Note: the PDK is modified. The flow below ran on ASAP7 with modified .lib files, in which the cells' delays, pin capacitances and power were randomly rescaled. The results are therefore not those of the original ASAP7. The other PDK files (.lef, .gds, wire RC) are unchanged.

===== config.mk =====
export PLATFORM = asap7
export DESIGN_NAME = instr_fetch_unit_flat
export DESIGN_NICKNAME = d
export VERILOG_FILES = /design/src/rtl/instr_fetch_unit_if.sv /design/src/rtl/instr_fetch_unit.sv /design/src/flat_wrapper.sv
export SDC_FILE = /design/constraint.sdc
export NUM_CORES = 1
export LEC_CHECK = 0
export ABC_AREA = 1
export ABC_CLOCK_PERIOD_IN_PS = 1080
export BUFFER_PORTS_ARGS = -buffer_cell BUFx2_ASAP7_75t_R
export CORE_ASPECT_RATIO = 1.75
export CORE_UTILIZATION = 35
export CORNER = TC
export CTS_CLUSTER_SIZE = 16
export DETAILED_ROUTE_END_ITERATION = 7
export GPL_ROUTABILITY_DRIVEN = 0
export PLACE_DENSITY = 0.54
export SLEW_MARGIN = 20
export SYNTH_ARGS = -nofsm -noshare
export SYNTH_HDL_FRONTEND = slang
export SYNTH_SLANG_ARGS = --single-unit
export TC_NLDM_LIB_FILES = /design/modified/asap7sc7p5t_AO_RVT_TT_nldm_211120.lib /design/modified/asap7sc7p5t_INVBUF_RVT_TT_nldm_220122.lib /design/modified/asap7sc7p5t_OA_RVT_TT_nldm_211120.lib /design/modified/asap7sc7p5t_SIMPLE_RVT_TT_nldm_211120.lib /design/modified/asap7sc7p5t_SEQ_RVT_TT_nldm_220123.lib

===== constraint.sdc =====
# times in ps, capacitances in fF
create_clock -name clk -period 1080 [get_ports clk]
set_input_delay 54 -clock clk [delete_from_list [all_inputs] [get_ports clk]]
set_output_delay 54 -clock clk [all_outputs]
set_load 1 [all_outputs]

===== src/rtl/instr_fetch_unit_if.sv =====
// Fetch-unit bundle: imem request/grant/response, execute redirect, decode valid/ready.
// master = fetch unit side, slave = memory/core environment side.
interface instr_fetch_unit_if;
  logic        imem_req;
  logic [31:0] imem_addr;
  logic        imem_gnt;
  logic        imem_rvalid;
  logic [31:0] imem_rdata;
  logic        redirect_valid;
  logic [31:0] redirect_pc;
  logic        inst_valid;
  logic [31:0] inst_data;
  logic [31:0] inst_pc;
  logic        inst_ready;
  logic        misalign_err;

  modport master (
    output imem_req, imem_addr,
    input  imem_gnt, imem_rvalid, imem_rdata,
    input  redirect_valid, redirect_pc,
    output inst_valid, inst_data, inst_pc,
    input  inst_ready,
    output misalign_err
  );

  modport slave (
    input  imem_req, imem_addr,
    output imem_gnt, imem_rvalid, imem_rdata,
    output redirect_valid, redirect_pc,
    input  inst_valid, inst_data, inst_pc,
    output inst_ready,
    input  misalign_err
  );
endinterface


===== src/rtl/instr_fetch_unit.sv =====
// RV32I fetch front end: one outstanding imem request, one-entry decode buffer, redirect squash.
// Response lands in the buffer the cycle after rvalid; a new request issues only when the buffer is empty or draining.
module instr_fetch_unit #(
  parameter logic [31:0] RESET_PC = 32'h0000_0000
) (
  input  logic                  clk,
  input  logic                  reset,
  instr_fetch_unit_if.master    bus
);

  typedef enum logic [2:0] {IDLE, FETCH, WAIT, DROP, ERR} state_t;

  state_t      state, state_nxt;
  logic [31:0] pc, pc_nxt;
  logic [31:0] req_pc, req_pc_nxt;
  logic        inst_valid_q, inst_valid_nxt;
  logic [31:0] inst_data_q, inst_data_nxt;
  logic [31:0] inst_pc_q, inst_pc_nxt;
  logic        misalign_q, misalign_nxt;
  logic        req;
  logic        grant;
  logic        outstanding;

  assign req   = (state == FETCH) && (!inst_valid_q || bus.inst_ready);
  assign grant = req && bus.imem_gnt;

  assign bus.imem_req     = req;
  assign bus.imem_addr    = pc;
  assign bus.inst_valid   = inst_valid_q;
  assign bus.inst_data    = inst_data_q;
  assign bus.inst_pc      = inst_pc_q;
  assign bus.misalign_err = misalign_q;

  always_comb begin
    state_nxt      = state;
    pc_nxt         = pc;
    req_pc_nxt     = req_pc;
    inst_valid_nxt = inst_valid_q;
    inst_data_nxt  = inst_data_q;
    inst_pc_nxt    = inst_pc_q;
    misalign_nxt   = misalign_q;
    outstanding    = 1'b0;

    if (inst_valid_q && bus.inst_ready) inst_valid_nxt = 1'b0;

    case (state)
      IDLE: state_nxt = FETCH;
      FETCH: begin
        if (grant) begin
          req_pc_nxt  = pc;
          state_nxt   = WAIT;
          outstanding = 1'b1;
        end
      end
      WAIT: begin
        if (bus.imem_rvalid) begin
          inst_valid_nxt = 1'b1;
          inst_data_nxt  = bus.imem_rdata;
          inst_pc_nxt    = req_pc;
          pc_nxt         = req_pc + 32'd4;
          state_nxt      = FETCH;
        end else begin
          outstanding = 1'b1;
        end
      end
      DROP: begin
        if (bus.imem_rvalid) state_nxt = FETCH;
        else                 outstanding = 1'b1;
      end
      ERR:     inst_valid_nxt = 1'b0;
      default: state_nxt = IDLE;
    endcase

    // Redirect wins over everything above; a response arriving with it is thrown away.
    if (bus.redirect_valid && state != ERR) begin
      inst_valid_nxt = 1'b0;
      inst_data_nxt  = inst_data_q;
      inst_pc_nxt    = inst_pc_q;
      if (bus.redirect_pc[1:0] != 2'b00) begin
        misalign_nxt = 1'b1;
        pc_nxt       = pc;
        state_nxt    = ERR;
      end else begin
        pc_nxt    = bus.redirect_pc;
        state_nxt = outstanding ? DROP : FETCH;
      end
    end
  end

  always_ff @(posedge clk or posedge reset) begin
    if (reset) state <= IDLE;
    else       state <= state_nxt;
  end

  always_ff @(posedge clk or posedge reset) begin
    if (reset) begin
      pc           <= RESET_PC;
      req_pc       <= RESET_PC;
      inst_valid_q <= 1'b0;
      inst_data_q  <= 32'h0;
      inst_pc_q    <= 32'h0;
      misalign_q   <= 1'b0;
    end else begin
      pc           <= pc_nxt;
      req_pc       <= req_pc_nxt;
      inst_valid_q <= inst_valid_nxt;
      inst_data_q  <= inst_data_nxt;
      inst_pc_q    <= inst_pc_nxt;
      misalign_q   <= misalign_nxt;
    end
  end

endmodule


===== src/flat_wrapper.sv =====
// flat-port wrapper written by rule: the top's interface ports become plain ports
module instr_fetch_unit_flat 
#(
  parameter logic [31:0] RESET_PC = 32'h0000_0000
)
  (clk, reset, bus_imem_req, bus_imem_addr, bus_imem_gnt, bus_imem_rvalid, bus_imem_rdata, bus_redirect_valid, bus_redirect_pc, bus_inst_valid, bus_inst_data, bus_inst_pc, bus_inst_ready, bus_misalign_err);
  instr_fetch_unit_if bus_i ();
  input  logic clk;
  input  logic reset;
  output wire logic [$bits(bus_i.imem_req)-1:0] bus_imem_req;
  output wire logic [$bits(bus_i.imem_addr)-1:0] bus_imem_addr;
  input wire logic [$bits(bus_i.imem_gnt)-1:0] bus_imem_gnt;
  input wire logic [$bits(bus_i.imem_rvalid)-1:0] bus_imem_rvalid;
  input wire logic [$bits(bus_i.imem_rdata)-1:0] bus_imem_rdata;
  input wire logic [$bits(bus_i.redirect_valid)-1:0] bus_redirect_valid;
  input wire logic [$bits(bus_i.redirect_pc)-1:0] bus_redirect_pc;
  output wire logic [$bits(bus_i.inst_valid)-1:0] bus_inst_valid;
  output wire logic [$bits(bus_i.inst_data)-1:0] bus_inst_data;
  output wire logic [$bits(bus_i.inst_pc)-1:0] bus_inst_pc;
  input wire logic [$bits(bus_i.inst_ready)-1:0] bus_inst_ready;
  output wire logic [$bits(bus_i.misalign_err)-1:0] bus_misalign_err;
  assign bus_imem_req = bus_i.imem_req;
  assign bus_imem_addr = bus_i.imem_addr;
  assign bus_i.imem_gnt = bus_imem_gnt;
  assign bus_i.imem_rvalid = bus_imem_rvalid;
  assign bus_i.imem_rdata = bus_imem_rdata;
  assign bus_i.redirect_valid = bus_redirect_valid;
  assign bus_i.redirect_pc = bus_redirect_pc;
  assign bus_inst_valid = bus_i.inst_valid;
  assign bus_inst_data = bus_i.inst_data;
  assign bus_inst_pc = bus_i.inst_pc;
  assign bus_i.inst_ready = bus_inst_ready;
  assign bus_misalign_err = bus_i.misalign_err;
  instr_fetch_unit #(.RESET_PC(RESET_PC)) u_core (.clk(clk), .reset(reset), .bus(bus_i));
endmodule

===== asap7_excerpts/config.mk =====
# From asap7/config.mk (excerpt)
# A value set with ?= is a default, which the design's own settings replace.
export DONT_USE_CELLS          = *x1p*_ASAP7* *xp*_ASAP7*
export DONT_USE_CELLS          += SDF* ICG*
export IO_PLACER_H             ?= M4
export IO_PLACER_V             ?= M5
export PLACE_DENSITY ?= 0.60
export MIN_ROUTING_LAYER       ?= M2
export MIN_CLK_ROUTING_LAYER   ?= M4
export MAX_ROUTING_LAYER       ?= M7

===== asap7_excerpts/tech.lef =====
# From asap7/lef/asap7_tech_1x_201209.lef (excerpt)
LAYER M2
  TYPE ROUTING ;
  DIRECTION HORIZONTAL ;
  WIDTH 0.018 ;
  PITCH 0.045 0.036 ;
END M2
LAYER M3
  TYPE ROUTING ;
  DIRECTION VERTICAL ;
  PITCH 0.036 ;
  WIDTH 0.018 ;
END M3
LAYER M4
  TYPE ROUTING ;
  DIRECTION HORIZONTAL ;
  PITCH 0.048 ;
  WIDTH 0.024 ;
END M4
LAYER M5
  TYPE ROUTING ;
  DIRECTION VERTICAL ;
  PITCH 0.048 ;
  WIDTH 0.024 ;
END M5
LAYER M6
  TYPE ROUTING ;
  DIRECTION HORIZONTAL ;
  PITCH 0.064 ;
  WIDTH 0.032 ;
END M6
LAYER M7
  TYPE ROUTING ;
  DIRECTION VERTICAL ;
  PITCH 0.064 ;
  WIDTH 0.032 ;
  TYPE ROUTING ;
  DIRECTION VERTICAL ;
END M7
# From asap7/lef/asap7sc7p5t_28_R_1x_220121a.lef (excerpt)
SITE asap7sc7p5t
  CLASS CORE ;
  SIZE 0.054 BY 0.270 ;
END asap7sc7p5t

===== asap7_excerpts/setRC.tcl =====
# From asap7/setRC.tcl (excerpt)
# kohm/um and fF/um, for estimates until the routed wires are extracted.
set_layer_rc -layer M2 -resistance 4.62311E-02 -capacitance 1.84542E-01
set_layer_rc -layer M3 -resistance 3.63251E-02 -capacitance 1.53955E-01
set_layer_rc -layer M4 -resistance 2.03083E-02 -capacitance 1.89434E-01
set_layer_rc -layer M5 -resistance 1.93005E-02 -capacitance 1.71593E-01
set_layer_rc -layer M6 -resistance 1.18619E-02 -capacitance 1.76146E-01
set_layer_rc -layer M7 -resistance 1.25311E-02 -capacitance 1.47030E-01
set_wire_rc -signal -resistance 3.23151E-02 -capacitance 1.73323E-01
set_wire_rc -clock -resistance 5.13971E-02 -capacitance 1.44549E-01

===== asap7_excerpts/modified/cells.lib =====
/* modified .lib (not the original values) */
/* An excerpt, not the whole library; the values are the modified ones that the flow read. Cells:
   for some kinds of gate, the type with the most total area after synthesis of run 1. Some cells of
   the worst setup path after synthesis of run 1 are included. Delay tables are given for some arcs
   of that path, cut to the rows and columns near its slews and loads. Further tables are examples,
   with their first few index points only. Units and nominal conditions, the same in each file, are
   given once. Other cells, attributes and tables are omitted. */
/* /design/modified/asap7sc7p5t_AO_RVT_TT_nldm_211120.lib (modified) */
library (asap7sc7p5t_AO_RVT_TT_nldm_211120) {
  delay_model : table_lookup;
  capacitive_load_unit (1,ff);
  leakage_power_unit : "1pW";
  time_unit : "1ps";
  voltage_unit : "1V";
  nom_voltage : 0.7;
  lu_table_template (delay_template_7x7_x1) {
    variable_1 : input_net_transition;
    variable_2 : total_output_net_capacitance;
  }
  power_lut_template (power_template_7x7_x1) {
    variable_1 : input_transition_time;
    variable_2 : total_output_net_capacitance;
  }
  cell (AO21x1_ASAP7_75t_R) {
    area : 0.08748;
    leakage_power () {
      value : 259.653;
    }
    pin (Y) {
      direction : output;
      function : "(A1 * A2) + (B)";
      internal_power () {
        related_pin : "B";
        when : "(!A1 * !A2)";
        rise_power (power_template_7x7_x1) {
          index_1 ("5, 10");
          index_2 ("0.72, 1.44");
          values ( \
            "0.14049, 0.146125", \
            "0.134708, 0.140024" \
          );
        }
      }
    }
    pin (A1) {
      direction : input;
      capacitance : 0.572706;
    }
    pin (A2) {
      direction : input;
      capacitance : 0.587121;
    }
    pin (B) {
      direction : input;
      capacitance : 0.587859;
    }
  }
  cell (AOI21x1_ASAP7_75t_R) {
    area : 0.11664;
    pin (Y) {
      direction : output;
      function : "(!A1 * !B) + (!A2 * !B)";
      timing () {
        related_pin : "A2";
        timing_sense : negative_unate;
        timing_type : combinational;
        cell_rise (delay_template_7x7_x1) {
          index_1 ("10, 20, 40");
          index_2 ("2.88, 5.76, 11.52");
          values ( \
            "27.7334, 43.1652, 73.9088", \
            "31.4877, 46.9127, 77.652", \
            "38.4175, 54.2627, 85.0241" \
          );
        }
      }
    }
    pin (A1) {
      direction : input;
      capacitance : 1.1459;
    }
    pin (A2) {
      direction : input;
      capacitance : 0.992188;
    }
    pin (B) {
      direction : input;
      capacitance : 1.1684;
    }
  }
}
/* /design/modified/asap7sc7p5t_INVBUF_RVT_TT_nldm_220122.lib (modified) */
library (asap7sc7p5t_INVBUF_RVT_TT_nldm_211120) {
  lu_table_template (delay_template_7x7_x1) {
    variable_1 : input_net_transition;
    variable_2 : total_output_net_capacitance;
  }
  cell (BUFx12f_ASAP7_75t_R) {
    area : 0.26244;
    pin (Y) {
      direction : output;
      function : "A";
      timing () {
        related_pin : "A";
        timing_sense : positive_unate;
        timing_type : combinational;
        cell_rise (delay_template_7x7_x1) {
          index_1 ("40, 80");
          index_2 ("5.76, 11.52, 23.04");
          values ( \
            "42.3548, 46.8171, 54.584", \
            "53.6624, 58.3107, 66.1363" \
          );
        }
      }
    }
    pin (A) {
      direction : input;
      capacitance : 2.22574;
    }
  }
  cell (BUFx2_ASAP7_75t_R) {
    area : 0.0729;
    leakage_power () {
      value : 152.797;
    }
    pin (Y) {
      direction : output;
      function : "A";
    }
    pin (A) {
      direction : input;
      capacitance : 0.507565;
    }
  }
  cell (INVx1_ASAP7_75t_R) {
    area : 0.04374;
    leakage_power () {
      value : 112.549;
    }
    pin (Y) {
      direction : output;
      function : "!A";
    }
    pin (A) {
      direction : input;
      capacitance : 0.657124;
    }
  }
  cell (INVx2_ASAP7_75t_R) {
    area : 0.05832;
    pin (Y) {
      direction : output;
      function : "!A";
      timing () {
        related_pin : "A";
        timing_sense : negative_unate;
        timing_type : combinational;
        cell_rise (delay_template_7x7_x1) {
          index_1 ("20, 40");
          index_2 ("1.44, 2.88, 5.76, 11.52");
          values ( \
            "17.1596, 22.9698, 32.2098, 49.775", \
            "23.0468, 31.1294, 43.1074, 61.3803" \
          );
        }
      }
    }
    pin (A) {
      direction : input;
      capacitance : 1.26438;
    }
  }
}
/* /design/modified/asap7sc7p5t_OA_RVT_TT_nldm_211120.lib (modified) */
library (asap7sc7p5t_OA_RVT_TT_nldm_211120) {
  lu_table_template (delay_template_7x7_x1) {
    variable_1 : input_net_transition;
    variable_2 : total_output_net_capacitance;
  }
  cell (OAI21x1_ASAP7_75t_R) {
    area : 0.11664;
    leakage_power () {
      value : 180.71;
    }
    pin (Y) {
      direction : output;
      function : "(!A1 * !A2) + (!B)";
      timing () {
        related_pin : "A1";
        timing_sense : negative_unate;
        timing_type : combinational;
        cell_rise (delay_template_7x7_x1) {
          index_1 ("20, 40");
          index_2 ("0.72, 1.44");
          values ( \
            "26.6915, 32.0809", \
            "34.6977, 41.8113" \
          );
        }
      }
    }
    pin (A1) {
      direction : input;
      capacitance : 1.24589;
    }
    pin (A2) {
      direction : input;
      capacitance : 1.0668;
    }
    pin (B) {
      direction : input;
      capacitance : 1.40077;
    }
  }
}
/* /design/modified/asap7sc7p5t_SIMPLE_RVT_TT_nldm_211120.lib (modified) */
library (asap7sc7p5t_SIMPLE_RVT_TT_nldm_211120) {
  lu_table_template (delay_template_7x7_x1) {
    variable_1 : input_net_transition;
    variable_2 : total_output_net_capacitance;
  }
  power_lut_template (power_template_7x7_x1) {
    variable_1 : input_transition_time;
    variable_2 : total_output_net_capacitance;
  }
  cell (AND2x4_ASAP7_75t_R) {
    area : 0.1458;
    pin (Y) {
      direction : output;
      function : "(A * B)";
      timing () {
        related_pin : "B";
        timing_sense : positive_unate;
        timing_type : combinational;
        cell_fall (delay_template_7x7_x1) {
          index_1 ("40, 80, 160, 320");
          index_2 ("2.88, 5.76, 11.52");
          values ( \
            "40.6786, 44.9247, 52.1655", \
            "52.6457, 57.275, 64.7767", \
            "69.4968, 74.5096, 82.656", \
            "93.0826, 98.9528, 107.828" \
          );
        }
      }
    }
    pin (A) {
      direction : input;
      capacitance : 1.08419;
    }
    pin (B) {
      direction : input;
      capacitance : 1.0456;
    }
  }
  cell (AND3x1_ASAP7_75t_R) {
    area : 0.08748;
    leakage_power () {
      value : 249.885;
    }
    pin (Y) {
      direction : output;
      function : "(A * B * C)";
    }
    pin (A) {
      direction : input;
      capacitance : 0.62514;
    }
    pin (B) {
      direction : input;
      capacitance : 0.586196;
    }
    pin (C) {
      direction : input;
      capacitance : 0.585427;
    }
  }
  cell (NAND2x1_ASAP7_75t_R) {
    area : 0.08748;
    leakage_power () {
      value : 193.419;
    }
    pin (Y) {
      direction : output;
      function : "(!A) + (!B)";
    }
    pin (A) {
      direction : input;
      capacitance : 1.26743;
    }
    pin (B) {
      direction : input;
      capacitance : 1.26762;
    }
  }
  cell (NAND2x2_ASAP7_75t_R) {
    area : 0.1458;
    pin (Y) {
      direction : output;
      function : "(!A) + (!B)";
      timing () {
        related_pin : "B";
        timing_sense : negative_unate;
        timing_type : combinational;
        cell_fall (delay_template_7x7_x1) {
          index_1 ("80, 160, 320");
          index_2 ("1.44, 2.88");
          values ( \
            "19.425, 25.8758", \
            "23.4131, 32.2638", \
            "26.043, 38.4362" \
          );
        }
      }
    }
    pin (A) {
      direction : input;
      capacitance : 2.46022;
    }
    pin (B) {
      direction : input;
      capacitance : 2.61059;
    }
  }
  cell (NOR2x1_ASAP7_75t_R) {
    area : 0.08748;
    leakage_power () {
      value : 91.0897;
    }
    pin (Y) {
      direction : output;
      function : "(!A * !B)";
      internal_power () {
        related_pin : "B";
        rise_power (power_template_7x7_x1) {
          index_1 ("5, 10");
          index_2 ("0.72, 1.44");
          values ( \
            "0.212115, 0.216272", \
            "0.205391, 0.211787" \
          );
        }
      }
    }
    pin (A) {
      direction : input;
      capacitance : 1.0314;
    }
    pin (B) {
      direction : input;
      capacitance : 1.0477;
    }
  }
  cell (NOR2x2_ASAP7_75t_R) {
    area : 0.1458;
    pin (Y) {
      direction : output;
      function : "(!A * !B)";
      timing () {
        related_pin : "B";
        timing_sense : negative_unate;
        timing_type : combinational;
        cell_fall (delay_template_7x7_x1) {
          index_1 ("20, 40");
          index_2 ("5.76, 11.52, 23.04");
          values ( \
            "26.4219, 38.8583, 63.6311", \
            "34.7725, 48.3219, 72.9843" \
          );
        }
      }
    }
    pin (A) {
      direction : input;
      capacitance : 1.98871;
    }
    pin (B) {
      direction : input;
      capacitance : 2.11235;
    }
  }
  cell (OR3x1_ASAP7_75t_R) {
    area : 0.08748;
    leakage_power () {
      value : 173.864;
    }
    pin (Y) {
      direction : output;
      function : "(A) + (B) + (C)";
      timing () {
        related_pin : "A";
        timing_sense : positive_unate;
        timing_type : combinational;
        cell_rise (delay_template_7x7_x1) {
          index_1 ("5, 10");
          index_2 ("0.72, 1.44");
          values ( \
            "24.6137, 30.2752", \
            "27.7137, 33.3646" \
          );
        }
      }
    }
    pin (A) {
      direction : input;
      capacitance : 0.644745;
    }
    pin (B) {
      direction : input;
      capacitance : 0.602838;
    }
    pin (C) {
      direction : input;
      capacitance : 0.603149;
    }
  }
  cell (TIEHIx1_ASAP7_75t_R) {
    area : 0.04374;
    leakage_power () {
      value : 1.49062;
    }
    pin (H) {
      direction : output;
      function : "1";
    }
  }
  cell (XOR2x2_ASAP7_75t_R) {
    area : 0.16038;
    leakage_power () {
      value : 380.479;
    }
    pin (Y) {
      direction : output;
      function : "(A * !B) + (!A * B)";
      timing () {
        related_pin : "A";
        timing_sense : positive_unate;
        timing_type : combinational;
        when : "!B";
        cell_rise (delay_template_7x7_x1) {
          index_1 ("5, 10, 20");
          index_2 ("1.44, 2.88");
          values ( \
            "42.779, 50.0342", \
            "45.0193, 52.2694", \
            "49.1731, 56.3895" \
          );
        }
      }
    }
    pin (A) {
      direction : input;
      capacitance : 1.06817;
    }
    pin (B) {
      direction : input;
      capacitance : 1.12756;
    }
  }
}
/* /design/modified/asap7sc7p5t_SEQ_RVT_TT_nldm_220123.lib (modified) */
library (asap7sc7p5t_SEQ_RVT_TT_nldm_220123) {
  lu_table_template (delay_template_7x7) {
    variable_1 : input_net_transition;
    variable_2 : total_output_net_capacitance;
  }
  power_lut_template (passive_power_template_7x1) {
    variable_1 : input_transition_time;
  }
  cell (DFFASRHQNx1_ASAP7_75t_R) {
    area : 0.37908;
    leakage_power () {
      value : 605.966;
    }
    pin (QN) {
      direction : output;
      function : "IQN";
      timing () {
        related_pin : "CLK";
        timing_sense : non_unate;
        timing_type : rising_edge;
        cell_fall (delay_template_7x7) {
          index_1 ("5, 10");
          index_2 ("2.88, 5.76");
          values ( \
            "126.366, 151.613", \
            "129.617, 154.864" \
          );
        }
      }
    }
    pin (CLK) {
      direction : input;
      capacitance : 0.620285;
      internal_power () {
        when : "(!D * !RESETN * !SETN * !QN)";
        rise_power (passive_power_template_7x1) {
          index_1 ("5, 10, 20");
          values ( \
            "0.355129, 0.351264, 0.344773" \
          );
        }
      }
    }
    pin (D) {
      direction : input;
      capacitance : 0.75265;
    }
    pin (RESETN) {
      direction : input;
      capacitance : 0.991319;
    }
    pin (SETN) {
      direction : input;
      capacitance : 1.44646;
    }
    ff (IQN,IQNN) {
      clear : "!SETN";
      clocked_on : "CLK";
      next_state : "!D";
      preset : "!RESETN";
    }
  }
}

(results with the modified .lib)
The excerpt's cells in the synthesized netlist of run 1

Instances and area:

| library cell                  | number | area (um^2) |
|---|---|---|
| DFFASRHQNx1                   | 133    | 50.418 |
| NOR2x1                        | 120    | 10.498 |
| AO21x1                        | 117    | 10.235 |
| INVx1                         | 153    | 6.692 |
| NAND2x1                       | 68     | 5.949 |
| OAI21x1                       | 36     | 4.199 |
| AOI21x1                       | 32     | 3.732 |
| AND3x1                        | 32     | 2.799 |
| BUFx2                         | 16     | 1.166 |
| BUFx12f                       | 4      | 1.050 |
| XOR2x2                        | 4      | 0.642 |
| NOR2x2                        | 3      | 0.437 |
| OR3x1                         | 4      | 0.350 |
| NAND2x2                       | 2      | 0.292 |
| INVx2                         | 4      | 0.233 |
| AND2x4                        | 1      | 0.146 |
| TIEHIx1                       | 1      | 0.044 |
| types not in the excerpt (15) | 61     | 7.305 |
| total                         | 791    | 106.186 |

Slew, load and delay along the worst setup path after synthesis of run 1

OpenSTA, ideal clock, no wires.

Kind: register to register
Clock arrival at the launching flip-flop: 0.0 ps

Arc by arc:

| library cell | timing arc | edge in and out | input transition (ps) | output load (fF) | arc delay (ps) |
|---|---|---|---|---|---|
| DFFASRHQNx1  | CLK->QN    | rise->fall      | 0.0                   | 4.51             | 137.4 |
| AND2x4       | B->Y       | fall->fall      | 91.2                  | 3.12             | 55.4 |
| AOI21x1      | A2->Y      | fall->rise      | 18.0                  | 6.97             | 52.6 |
| NAND2x2      | B->Y       | rise->fall      | 94.3                  | 1.90             | 22.3 |
| INVx2        | A->Y       | fall->rise      | 29.3                  | 3.24             | 28.1 |
| NOR2x2       | B->Y       | rise->fall      | 32.9                  | 5.90             | 32.1 |
| INVx5        | A->Y       | fall->rise      | 40.1                  | 9.22             | 35.0 |
| BUFx12f      | A->Y       | rise->rise      | 40.4                  | 12.07            | 47.3 |
| OAI21x1      | B->Y       | rise->fall      | 25.9                  | 1.23             | 27.6 |
| OAI21x1      | A1->Y      | fall->rise      | 33.1                  | 0.75             | 32.2 |

Arrival: 470.0 ps
Data required time: 1036.5 ps
Slack: 566.4 ps

(results with the modified .lib)
==> flow_results.org, run 1 <==
** Clock tree
- TritonCTS built the clock tree.
- Number of setup buffers added after CTS :: 0
- No sink is reached through more buffers than the 2 on the longest clock path.
- Total CTS buffers :: 17
- Worst skew pair latency :: roughly 140 ps
- The clock net in this run drives a total of around 130 sinks.
- H-Tree Level Count :: 4
- Root buffer cell :: BUFx8
- After clock tree synthesis, the clock-pin slew on the worst setup and hold paths is 24 ps.

** Die
- The initialized floorplan defines 85 standard-cell rows.
- Area of the core :: 301 sq um
- In this run the count of I/O pins placed on the die edge is approximately 170.
- Effective utilization at floorplan :: 35.3%
- The die is between 20 and 30 um tall.
- Die Footprint :: 380 sq um
- Horiz. Die Dim :: roughly 15 um

** Detailed routing
- The pre-antenna-repair detailed-routing pass consisted of 3 iterations.
- After detailed routing, the average wire length per cell comes to around 1.9 um.
- Iter 0 DRT Violations :: 116
- Vias per std cell :: 5.75
- Post-Route WL :: between 2000 and 3000 um
- Via count :: 8167
- In this run the remaining antenna-violating nets after routing total 0.
- After detailed routing, the number of remaining DRC violations is 0.

** STA
- On the final layout, the worst hold slack is 1.85 ps.
- Least-Margin Pin Slew :: roughly 240 ps
- Hold violation count in the final report :: 0
- Clock skew after layout :: 13.4 ps
- Slew headroom :: 26.0%
- Unrepaired setup endpoints after global routing :: no
- The final number of max-transition violations came to 0.
- Maximum operating frequency :: about 1.2 GHz
- Final TNS setup :: 0 ps
- Crit path time final :: 853 ps
- Setup violations remaining at the end of the flow were counted as 0.
- Dividing the final minimum period by the clock period gives 79.0%.

** Power
- Power consumption :: around 0.93 mW
- Fraction of power consumed by combinational cells :: around 41%
- The analysis attributes to net switching a power of around 0.33 mW.
- Lkg Pwr :: ~160 nW
- Switching power as a share of total power :: 35.7%
- Per report_power, the sequential group accounts for 40.5% of the total.
- The share of total power dissipated in the clock network is 19.0%.
- Power spread over the standard cell area amounts to 6440 mW/mm^2.
- Int Power :: 0.597 mW
- IR analysis of the VDD net gives a maximum drop of 1530 uV.

** GRT
- The first global-routing pass estimated 4070 um of wire.
- Largest net degree at the start of global routing :: 58
- Overflow after GRT :: 0
- The number of global-route vias before repair came to 7933.
- In the global route stage, overall resource usage came out at under 10%.

** Worst setup path
- The worst setup path is captured at a flop.
- Data on the critical path arrives at its endpoint at 945 ps.
- CP startpoint kind :: flop
- Type of the worst setup path :: flop to flop
- Crit-path max FO :: 28
- STA puts the critical path data required time at 1172 ps.

** Synthesis
- After synthesis, flip-flops and latches occupy 47.5% of the total area.
- Synth Area per Inst :: 0.134 sq um
- Number of cells produced by synthesis :: 791
- In this run, synthesis produced a sequential element count of 133.
- Flip-flop cell with the highest count after synthesis :: DFFASRHQNx1
- Summed over all instances, the cell type with the most area after synthesis is DFFASRHQNx1.
- Synth warn :: 1
- Cell variety after synth :: 32
- Area share of the leading cell type in the synthesized netlist :: 47.5%
- Ranking of synthesized cells by area :: DFFASRHQNx1 47%, NOR2x1 9.9%, AO21x1 9.6%, INVx1 6.3%, NAND2x1 5.6%
- Of all flip-flops after synthesis, the portion carrying an async set or reset was 100%.
- After synthesis the cells add up to between 100 and 150 sq um.

** Final layout
- Total Nets Final :: 1307
- 0 antenna diodes ended up in the layout.
- Share of post-route cells with drive strength above 1 :: 32.0%
- Compared with the post-synthesis result, the final layout area differs by 35.8%.
- Once layout is complete, the cells apart from fillers number 1420.

** Place
- Once detailed placement completed, the half-perimeter wirelength came to 1940 um.
- Inst Count DP :: 1231
- IO buf count :: 168

** Min path
- Path type of the worst min-delay path :: input port to flop

** Job
- Number of violations of the max-capacitance limit :: 0

** Outcome
- The flow ran to the end, and the final reports show no timing, DRC or antenna violations.
[sequential cells by signal, summed over array words and instances, names as in the netlist]
signal and cells:
u_core.bus.imem_addr 32, u_core.bus.inst_data 32, u_core.bus.inst_pc 32, u_core.req_pc 32, u_core.state 3, u_core.bus.inst_valid 1, u_core.bus.misalign_err 1
[layer usage]
metal  share of wire (%)  wire [um]  vias up  GRT usage [%]
M7                     0          0        -              0
M6                     0          0        0              0
M5                   3.1         82        0           2.70
M4                   6.3        166       96           2.70
M3                    55       1470      334           19.9
M2                    35        934     4526           16.8
M1                     -          -     3211              -
[through the flow]
step | area [sq um] | setup WS [ps] | util [%]
finish | 144 | 227 | 47.9
global route | 144 | 189 | 47.9
detailed placement | 126 | 234 | 41.9
global placement | 126 | 246 | 41.9
CTS | 144 | 232 | 47.9
floorplan | 112 | 300 | -
[critical path, cell delays in order (launching register included)]
cell,delay (ps)
DFFASRHQNx1,155
AND2x4,58
AOI21x1,85
NOR2x2,137
NOR2x2,125
BUFx3,149
AOI21x1,45
AOI22x1,34
[cell usage in the layout, fill, tap and decap left out, drive strengths merged]
| master | instances |
|---|---|
| AND2 | 18 |
| AND3 | 32 |
| AND4 | 1 |
| AO21 | 117 |
| AO31 | 2 |
| AOI21 | 32 |
| AOI211 | 2 |
| AOI22 | 9 |
| AOI221 | 1 |
| BUF | 352 |
| DFFASRHQN | 133 |
| INV | 170 |
| NAND2 | 70 |
| NAND3 | 8 |
| NOR2 | 123 |
| NOR3 | 1 |
| OA21 | 1 |
| OAI21 | 36 |
| OR3 | 4 |
| OR4 | 1 |
| TIEHI | 133 |
| XOR2 | 4 |
[synth_stat cells, types with 2 or more instances]
cell type	instances
AND2x2	17
AND3x1	32
AO21x1	117
AO31x2	2
AOI211x1	2
AOI21x1	32
AOI22x1	9
BUFx12f	4
BUFx2	16
BUFx3	13
BUFx4f	2
DFFASRHQNx1	133
INVx1	153
INVx2	4
NAND2x1	68
NAND2x2	2
NAND3x1	8
NOR2x1	120
NOR2x2	3
OAI21x1	36
OR3x1	4
XOR2x2	4
[power groups by stage]
| stage | combinational (mW) | clock (mW) | sequential (mW) |
|---|---|---|---|
| after global routing | 0.399 | 0.183 | 0.381 |
| final | 0.376 | 0.176 | 0.376 |
| after detailed placement | 0.357 | 0 | 0.383 |
| after floorplan | 0.276 | 0 | 0.375 |
| after global placement | 0.355 | 0 | 0.383 |
| after CTS | 0.380 | 0.179 | 0.377 |
[final timing paths]
check	start	endpoint	slack [ps]	cells past startpoint
worst max-delay path	u_core.state[1]$_DFFE_PP0P_	u_core.bus.imem_addr[15]$_DFFE_PP0P_	227	7
worst min-delay path	bus_imem_rdata[27]	u_core.bus.inst_data[27]$_DFFE_PP0P_	2	4
worst max register to register	u_core.state[1]$_DFFE_PP0P_	u_core.bus.imem_addr[15]$_DFFE_PP0P_	227	7
min in group asynchronous	reset	u_core.bus.inst_data[3]$_DFFE_PP0P_	32	5
max in group asynchronous	reset	u_core.req_pc[19]$_DFFE_PP0P_	800	6
worst min register to register	u_core.bus.imem_addr[7]$_DFFE_PP0P_	u_core.bus.imem_addr[7]$_DFFE_PP0P_	110	1
[kinds of logic after synthesis]
kind of cell	synth area share, %
flip-flops	47.5
other	0.0412
AND/OR/NAND/NOR	22.2
XOR/XNOR	0.604
buffers and inverters	10.2
AO/OA/AOI/OAI	19.4
[final cells by class]
class                      count  area (sq um)
inverter                     158          7.09
multi-input combinational    462          44.8
timing repair buffer         332          24.5
clock buffer                  20          5.66
tie                          133          5.82
sequential                   133          50.4
tap                          170          4.96
clock inverter                12         0.933
fill                        1766           157
[repair_timing]
action                    4_1_cts  5_1_grt
hold endpoints to repair      110        6
gates resized for setup         0        0
hold buffers                  156        1
No activity file was read; power rests on OpenSTA's default activity.
==> run 2: changes to the inputs <==
--- a/config.mk
+++ b/config.mk
@@ -5,8 +5,8 @@
 export SDC_FILE = /design/constraint.sdc
 export NUM_CORES = 1
 export LEC_CHECK = 0
-export ABC_AREA = 1
-export ABC_CLOCK_PERIOD_IN_PS = 1080
+export ABC_AREA = 0
+export ABC_CLOCK_PERIOD_IN_PS = 711
 export BUFFER_PORTS_ARGS = -buffer_cell BUFx2_ASAP7_75t_R
 export CORE_ASPECT_RATIO = 1.75
 export CORE_UTILIZATION = 35
@@ -14,7 +14,7 @@
 export CTS_CLUSTER_SIZE = 16
 export DETAILED_ROUTE_END_ITERATION = 7
 export GPL_ROUTABILITY_DRIVEN = 0
-export PLACE_DENSITY = 0.54
+export PLACE_DENSITY = 0.56
 export SLEW_MARGIN = 20
 export SYNTH_ARGS = -nofsm -noshare
 export SYNTH_HDL_FRONTEND = slang
==> constraint.sdc (replaced) <==
# times in ps, capacitances in fF
create_clock -name clk -period 711 [get_ports clk]
set_input_delay 35.55 -clock clk [delete_from_list [all_inputs] [get_ports clk]]
set_output_delay 35.55 -clock clk [all_outputs]
set_load 1 [all_outputs]
(results with the modified .lib)
==> flow_results.org, run 2 <==
** Outcome
- Status: finished, final reports clean (unchanged).

** Worst setup path
- The classification of the worst setup path is flop to flop (unchanged).
- Most frequent cell on the critical path :: OA211x2
- List of cells traversed by the critical path :: NAND2x1 > OA21x2 > BUFx3 > OA211x2 > AOI21x1 > OA211x2 (was AND2x4 > AOI21x1 > NOR2x2 > NOR2x2 > BUFx3 > AOI21x1 > AOI22x1)
- The element type at the critical path start is a flop (unchanged).
- The endpoint required time on the critical path was 813 ps (was 1172 ps).
- Slowest cell on crit path :: DFFASRHQNx1 (unchanged)
- The data arrival time at the worst-slack endpoint is 756 ps (was 945 ps).
- Kind of cell adding the most delay to the critical path :: compound AO/OA/AOI/OAI gates (was simple AND/OR/NAND/NOR gates)
- The largest incremental delay on the critical path came to 170 ps (was 155 ps).
- The count of buffer and inverter cells on the critical path came to 1 (unchanged).
- The critical-path maximum fanout is 41 (was 28).
- The endpoint type of the worst setup path is a flop (unchanged).

** Detailed routing
- Length of the first detailed-routing pass in iterations :: 4 (was 3)
- The via count was 7707 (was 8167).
- The via density per instance is 5.99 (was 5.75).
- The average wire per standard cell came to 1.90 um (was 1.87 um).
- Iter 0 DRT Violations :: 120 (was 116)
- Drt drc :: 0 (unchanged)
- Final ANT Viol Nets :: 0 (unchanged)
- Post-Route WL :: 2440 um (was 2650 um)

** GRT
- The total grt overflow came to 0 (unchanged).
- GR Util All Layers :: 8.59% (was 8.70%)
- The number of global-route vias before repair is 7509 (was 7933).
- First-pass GRT wire length :: 3830 um (was 4070 um)
- Largest net degree at the start of global routing :: 63 (was 58)

** Die
- Area of the core :: 281 sq um (was 301 sq um)
- Num ports :: 169 (unchanged)
- Horiz. Die Dim :: 14.7 um (was 15.2 um)
- The row count was 82 (was 85).
- Die Footprint :: 358 sq um (was 380 sq um)
- The height of the chip was 24.3 um (was 25.0 um).
- The starting utilization of the core area was 35.4% (was 35.3%).

** Clock tree
- The clock insertion delay at the later pin of the skew report came to 140 ps (was 142 ps).
- H-Tree Level Count :: 4 (unchanged)
- The total setup buffers inserted after CTS was 0 (unchanged).
- Clock tree from TritonCTS :: built (unchanged)
- Number of sinks driven by the clock tree :: 133 (unchanged)
- Total CTS buffers :: 17 (unchanged)
- The clock transition at the registers of the reported paths came to 24 ps (about the same).
- Root buffer cell :: BUFx8 (unchanged)
- The maximum clock path buffer count was 2 (unchanged).

** Synthesis
- Ranking of synthesized cells by area: DFFASRHQNx1 51%, OA21x2 11%, NAND2x1 6.9%, INVx1 5.0%, BUFx2 3.5% (was DFFASRHQNx1 47%, NOR2x1 9.9%, AO21x1 9.6%, INVx1 6.3%, NAND2x1 5.6%).
- Cell variety after synth :: 32 (unchanged)
- Register area share after synthesis :: 50.7% (was 47.5%)
- Flip-flop cell with the highest count after synthesis :: DFFASRHQNx1 (unchanged)
- Flop and latch count out of synthesis :: 133 (unchanged)
- Synth warn :: 1 (unchanged)
- Most frequently used cell type in the post-synthesis netlist :: DFFASRHQNx1 (was INVx1)
- The post-synth design cell area is 99.4 sq um (was 106 sq um).
- Area share of the leading cell type in the synthesized netlist :: 50.7% (was 47.5%)
- Number of cells produced by synthesis :: 692 (was 791)
- List of most frequent post-synthesis cells :: 133 x DFFASRHQNx1, 113 x INVx1, 103 x OA21x2, 78 x NAND2x1, 48 x BUFx2 (was 153 x INVx1, 133 x DFFASRHQNx1, 120 x NOR2x1, 117 x AO21x1, 68 x NAND2x1)
- The fraction of registers with async set/reset is 100% (unchanged).
- The cell accounting for the most synthesized area is DFFASRHQNx1 (unchanged).
- Synth Area per Inst :: 0.144 sq um (was 0.134 sq um)

** STA
- The largest clock skew in the final design came to 11.2 ps (was 13.4 ps).
- Share of the clock period used by the worst path after layout :: 92.0% (was 79.0%)
- Slew headroom :: 29.3% (was 26.0%)
- Final TNS setup :: 0 ps (unchanged)
- Final number of setup-violating endpoints :: 0 (unchanged)
- Maximum operating frequency :: 1.53 GHz (was 1.17 GHz)
- Unrepaired setup endpoints after global routing: no (unchanged).
- Crit path time final :: 654 ps (was 853 ps)
- Hold violation count in the final report :: 0 (unchanged)
- Least-Margin Pin Slew :: 226 ps (was 237 ps)
- The final number of max-transition violations is 0 (unchanged).

** Final layout
- Total Nets Final :: 1179 (was 1307)
- Area Overhead vs Synth :: 37.4% (was 35.8%)
- Leading cell types in the layout, fill and taps excluded :: 288 x BUFx2, 133 x DFFASRHQNx1, 133 x TIEHIx1 (was 325 x BUFx2, 152 x INVx1, 133 x DFFASRHQNx1, 133 x TIEHIx1, 120 x NOR2x1)
- Multi-input logic area :: 39.4 sq um (was 44.8 sq um)
- Antenna diode count :: 0 (unchanged)
- Most common library cell in the layout ignoring fill and taps :: BUFx2 (unchanged)
- Count of fill cells added during filler insertion :: 1546 (was 1766)
- Share of post-route cells with drive strength above 1 :: 48.8% (was 32.0%)
- The register area was 50.4 sq um (unchanged).

** Power
- Switching power as a share of total power :: 34.8% (was 35.7%)
- The share of power burned in registers was 39.8% (was 40.5%).
- Lkg Pwr :: 170 nW (was 161 nW)
- Switching power total :: 0.400 mW (was 0.332 mW)
- Clock network fraction of total power :: 23.2% (was 19.0%)
- The total power was 1.15 mW (was 0.929 mW).
- The power density over the cells is 8410 mW/mm^2 (was 6440 mW/mm^2).
- VDD IR max :: 2680 uV (was 1530 uV)
- The cell-internal power is 0.749 mW (was 0.597 mW).
- Fraction of power consumed by combinational cells :: 37.0% (was 40.5%)

** Place
- The total half-perimeter wirelength after legalization and detailed placement came to 1710 um (was 1940 um).
- The port buffer count came to 168 (unchanged).

** Min path
- The classification of the worst-slack hold path is input port to flop (unchanged).

** Job
- Number of violations of the max-capacitance limit :: 0 (unchanged)
==> run 2: cell types whose count changed after synthesis, moves of 28 or more <==
cell / delta
OR2x2: +38
INVx1: -40
BUFx2: +32
OAI21x1: -28
OA21x2: +102
NOR2x1: -113
AO21x1: -97
==> run 2: path summary, 6_finish.rpt <==
check                                                       endpoint  depth (start not counted)                                 start  slack, ps
worst max-delay path            u_core.bus.imem_addr[31]$_DFFE_PP0P_                          6           u_core.state[1]$_DFFE_PP0P_         57
worst min-delay path             u_core.bus.imem_addr[0]$_DFFE_PP0P_                          5                    bus_redirect_pc[0]          6
worst max register to register  u_core.bus.imem_addr[31]$_DFFE_PP0P_                          6           u_core.state[1]$_DFFE_PP0P_         57
worst min register to register  u_core.bus.imem_addr[22]$_DFFE_PP0P_                          1  u_core.bus.imem_addr[22]$_DFFE_PP0P_        109
max in group asynchronous        u_core.bus.imem_addr[7]$_DFFE_PP0P_                          5                                 reset        600
min in group asynchronous       u_core.bus.inst_data[15]$_DFFE_PP0P_                          5                                 reset         13
==> run 2: worst min-delay path, delay by kind of cell <==
family,cells,cell delay (ps)
and+or+nand+nor,1,18
AOI/OAI and AO/OA,2,59
buffers and inverters,2,62
==> run 2: stage by stage <==
step	instances	util [%]	hold WS (ps)	cell area, sq um	worst slack, ps
finish	1286	48.6	6.33	137	56.9
floorplan	824	-	43.9	105	50.4
global route	1286	48.6	2.87	137	32.3
CTS	1284	48.5	0.416	136	57.8
detailed placement	1133	43.1	65.7	121	55.1
global placement	1133	43.1	64.9	121	61.0
==> run 2: kinds of logic after synthesis <==
group / after synthesis / share of synthesized area (%)
flip-flops: 133 / 50.7
AND/OR/NAND/NOR: 193 / 17.8
buffers and inverters: 171 / 9.55
XOR/XNOR: 9 / 1.45
AO/OA/AOI/OAI: 185 / 20.5
other: 1 / 0.0440
==> run 2: repair_timing <==
item,in CTS,in global routing
endpoints found under the setup margin,0,0
hold buffers,119,2
hold endpoints to repair,106,2
==> run 2: final cells by class <==
cell class | count | area share, %
Clock buffer | 20 | 4.14
Tie cell | 133 | 4.26
Sequential cell | 133 | 36.9
Inverter | 113 | 3.69
Clock inverter | 12 | 0.683
Multi-Input combinational cell | 387 | 28.9
Timing Repair Buffer | 324 | 17.9
Tap cell | 164 | 3.50
==> run 2: metal layers <==
layer	track usage, %	vias to the layer above	wire [um]
M7	0	-	0
M4	3.11	74	224
M2	18.1	4310	905
M6	0	0	0
M5	2.59	0	79
M3	18.2	389	1230
M1	-	2934	-
==> run 2: power groups by stage <==
stage	Sequential [mW]	Clock, mW	Combinational (mW)
finish	0.457	0.267	0.425
global route	0.462	0.280	0.448
CTS	0.457	0.271	0.428
detailed placement	0.466	0	0.415
global placement	0.466	0	0.414
floorplan	0.457	0	0.327
==> run 3: changes to the inputs <==
--- a/config.mk
+++ b/config.mk
@@ -8,9 +8,11 @@
 export ABC_AREA = 0
 export ABC_CLOCK_PERIOD_IN_PS = 711
 export BUFFER_PORTS_ARGS = -buffer_cell BUFx2_ASAP7_75t_R
+export CAP_MARGIN = 25
 export CORE_ASPECT_RATIO = 1.75
 export CORE_UTILIZATION = 35
 export CORNER = TC
+export CTS_BUF_LIST = BUFx16f_ASAP7_75t_R
 export CTS_CLUSTER_SIZE = 16
 export DETAILED_ROUTE_END_ITERATION = 7
 export GPL_ROUTABILITY_DRIVEN = 0
(results with the modified .lib)
==> flow_results.org, run 3 (same netlist as run 2, synthesis figures left out) <==
** Detailed routing
- Via count :: 7392 (was 7707)
- Length of the first detailed-routing pass in iterations :: 4 (unchanged)
- The remaining design rule violation count was 0 (unchanged).
- The total routed wirelength came to 2390 um (was 2440 um).
- The starting DRC count in detailed routing is 157 (was 120).
- Vias per std cell :: 6.09 (was 5.99)
- Average wire per standard cell :: 1.97 um (was 1.90 um)
- The number of nets with antenna violations after routing is 0 (unchanged).

** Final layout
- The number of nets in the finished design came to 1107 (was 1179).
- Leading cell types in the layout, fill and taps excluded: 217 x BUFx2, 133 x DFFASRHQNx1, 133 x TIEHIx1 (was 288 x BUFx2, 133 x DFFASRHQNx1, 133 x TIEHIx1).
- The ratio of cells with drive above 1 in the final layout is 45.0% (was 48.8%).
- Most common library cell in the layout ignoring fill and taps :: BUFx2 (unchanged)
- Final Cell Area :: 131 sq um (was 137 sq um)
- Antenna diode count :: 0 (unchanged)
- The number of fill cells is 1555 (was 1546).
- Number of cells in the finished layout apart from fillers :: 1214 (was 1286)
- Area Overhead vs Synth :: 31.9% (was 37.4%)

** Clock tree
- Quantity of gates resized following cts :: 0
- The number of H-tree levels was 4 (unchanged).
- Worst-path clk slew :: 22 ps (was 24 ps)
- The maximum clock path buffer count came to 2 (unchanged).
- Number of sinks driven by the clock tree :: 133 (unchanged)
- The number of buffers inserted for hold repair after clock tree synthesis was 48 (was 119).
- Total CTS buffers :: 17 (unchanged)
- The clock insertion delay at the later pin of the skew report came to 107 ps (was 140 ps).
- The total setup buffers inserted after CTS came to 0 (unchanged).
- The root buffer selected by CTS is BUFx16f (was BUFx8).
- Clock tree from TritonCTS :: built (unchanged)

** GRT
- Overflow after GRT :: 0 (unchanged)
- The all-layer global routing usage came to 8.38% (was 8.59%).
- The wire length of the first global-routing pass was 3720 um (was 3830 um).
- Via count of the first global-routing pass :: 7168 (was 7509)
- Largest net degree at the start of global routing :: 63 (unchanged)

** Die
- DIE HEIGHT :: 24.3 um (unchanged)
- Die Footprint :: 358 sq um (unchanged)
- The row count came to 82 (unchanged).
- Num ports :: 169 (unchanged)
- Effective utilization at floorplan :: 35.4% (unchanged)
- The x dimension of the die is 14.7 um (unchanged).
- The area inside the core boundary was 281 sq um (unchanged).

** Job
- Number of violations of the max-capacitance limit :: 0 (unchanged)

** STA
- The worst-case headroom to the max-slew limit came to 29.5% (was 29.3%).
- Share of the clock period used by the worst path after layout :: 91.5% (was 92.0%)
- PnR worst setup slack :: 60.2 ps (was 56.9 ps)
- Final number of setup-violating endpoints :: 0 (unchanged)
- Hold slack final :: 4.54 ps (was 6.33 ps)
- Crit path time final :: 651 ps (was 654 ps)
- The final number of max-transition violations is 0 (unchanged).
- Clock skew after layout :: 10.5 ps (was 11.2 ps)
- The final total negative setup slack was 0 ps (unchanged).
- Unrepaired setup endpoints after global routing: no (unchanged).
- The total count of hold-check failures in the final report was 0 (unchanged).
- Maximum operating frequency :: 1.54 GHz (was 1.53 GHz)
- Least-Margin Pin Slew :: 226 ps (about the same)

** Min path
- The classification of the worst-slack hold path is input port to flop (unchanged).

** Place
- HPWL Detailed :: 1710 um (unchanged)
- IO buf count :: 168 (unchanged)
- The placed instance area was 121 sq um (unchanged).
- The number of cells in the design after placement came to 1133 (unchanged).
- The pre-CTS setup slack was 55.1 ps (unchanged).

** Worst setup path
- The critical-path maximum fanout was 41 (unchanged).
- The endpoint type of the worst setup path is a flop (unchanged).
- The worst reg-to-reg setup slack came to 60 ps (was 57 ps).
- The element type at the critical path start was a flop (unchanged).
- Type of the worst setup path :: flop to flop (unchanged)
- The endpoint required time on the critical path was 780 ps (was 813 ps).
- Critical path arrival :: 720 ps (was 756 ps)

** Power
- The leakage power of the design came to 164 nW (was 170 nW).
- Int Power :: 0.740 mW (was 0.749 mW)
- Flop pwr share :: 40.2% (was 39.8%)
- The part of the total power dissipated in the clock network was 23.0% (was 23.2%).
- The power density over the cells came to 8670 mW/mm^2 (was 8410 mW/mm^2).
- Switching power as a share of total power :: 35.0% (was 34.8%)
- The peak supply drop was 2650 uV (was 2680 uV).
- The switching power summed over all nets came to 0.398 mW (was 0.400 mW).
- Fraction of power consumed by combinational cells :: 36.7% (was 37.0%)

** Outcome
- Status: finished, final reports clean (unchanged).
-- run 3: power by group through the flow --
stage          Combinational [mW]  Clock [mW]  Sequential (mW)
6_report                    0.418       0.262            0.457
5_1_grt                     0.441       0.275            0.462
4_1_cts                     0.421       0.266            0.458
3_5_place_dp                0.415           0            0.466
3_3_place_gp                0.414           0            0.466
2_1_floorplan               0.327           0            0.457
-- run 3: area by class of cell --
class                      count  area, sq um  area share [%]
clock inverter                15         1.06           0.812
multi-input combinational    387         39.4            30.1
inverter                     113         5.04            3.85
clock buffer                  17         5.45            4.16
tap                          164         4.78            3.65
sequential                   133         50.4            38.5
tie                          133         5.82            4.44
timing repair buffer         252         19.1            14.6
-- run 3: critical path, stage by stage, from the launching register on --
cell	delay, ps
DFFASRHQNx1	170
NAND2x1	49
OA21x2	70
BUFx3	98
OA211x2	142
AOI21x1	23
OA211x2	60
-- run 3: worst paths after layout --
check,start,endpoint,depth (start not counted)
setup / recovery,u_core.state[1]$_DFFE_PP0P_,u_core.bus.imem_addr[31]$_DFFE_PP0P_,6
setup reg to reg,u_core.state[1]$_DFFE_PP0P_,u_core.bus.imem_addr[31]$_DFFE_PP0P_,6
min in group asynchronous,reset,u_core.bus.inst_data[15]$_DFFE_PP0P_,4
hold reg to reg,u_core.bus.imem_addr[22]$_DFFE_PP0P_,u_core.bus.imem_addr[22]$_DFFE_PP0P_,1
max in group asynchronous,reset,u_core.bus.imem_addr[9]$_DFFE_PP0P_,5
hold / removal,bus_redirect_pc[29],u_core.bus.imem_addr[29]$_DFFE_PP0P_,4
-- run 3: per-stage QoR --
| stage | utilization, % | power, mW |
|---|---|---|
| 2_1_floorplan | - | 0.784 |
| 3_3_place_gp | 43.1 | 0.879 |
| 3_5_place_dp | 43.1 | 0.881 |
| 4_1_cts | 46.6 | 1.15 |
| 5_1_grt | 46.7 | 1.18 |
| 6_report | 46.7 | 1.14 |
-- run 3: metal layers --
layer	track usage (%)	part of all wire (%)	vias to the layer above	routed length [um]
M1	-	-	2790	-
M2	17.6	37	4166	896
M3	17.6	50	363	1210
M4	2.89	8.6	73	205
M5	2.81	3.3	0	80
M6	0	0	0	0
M7	0	0	-	0
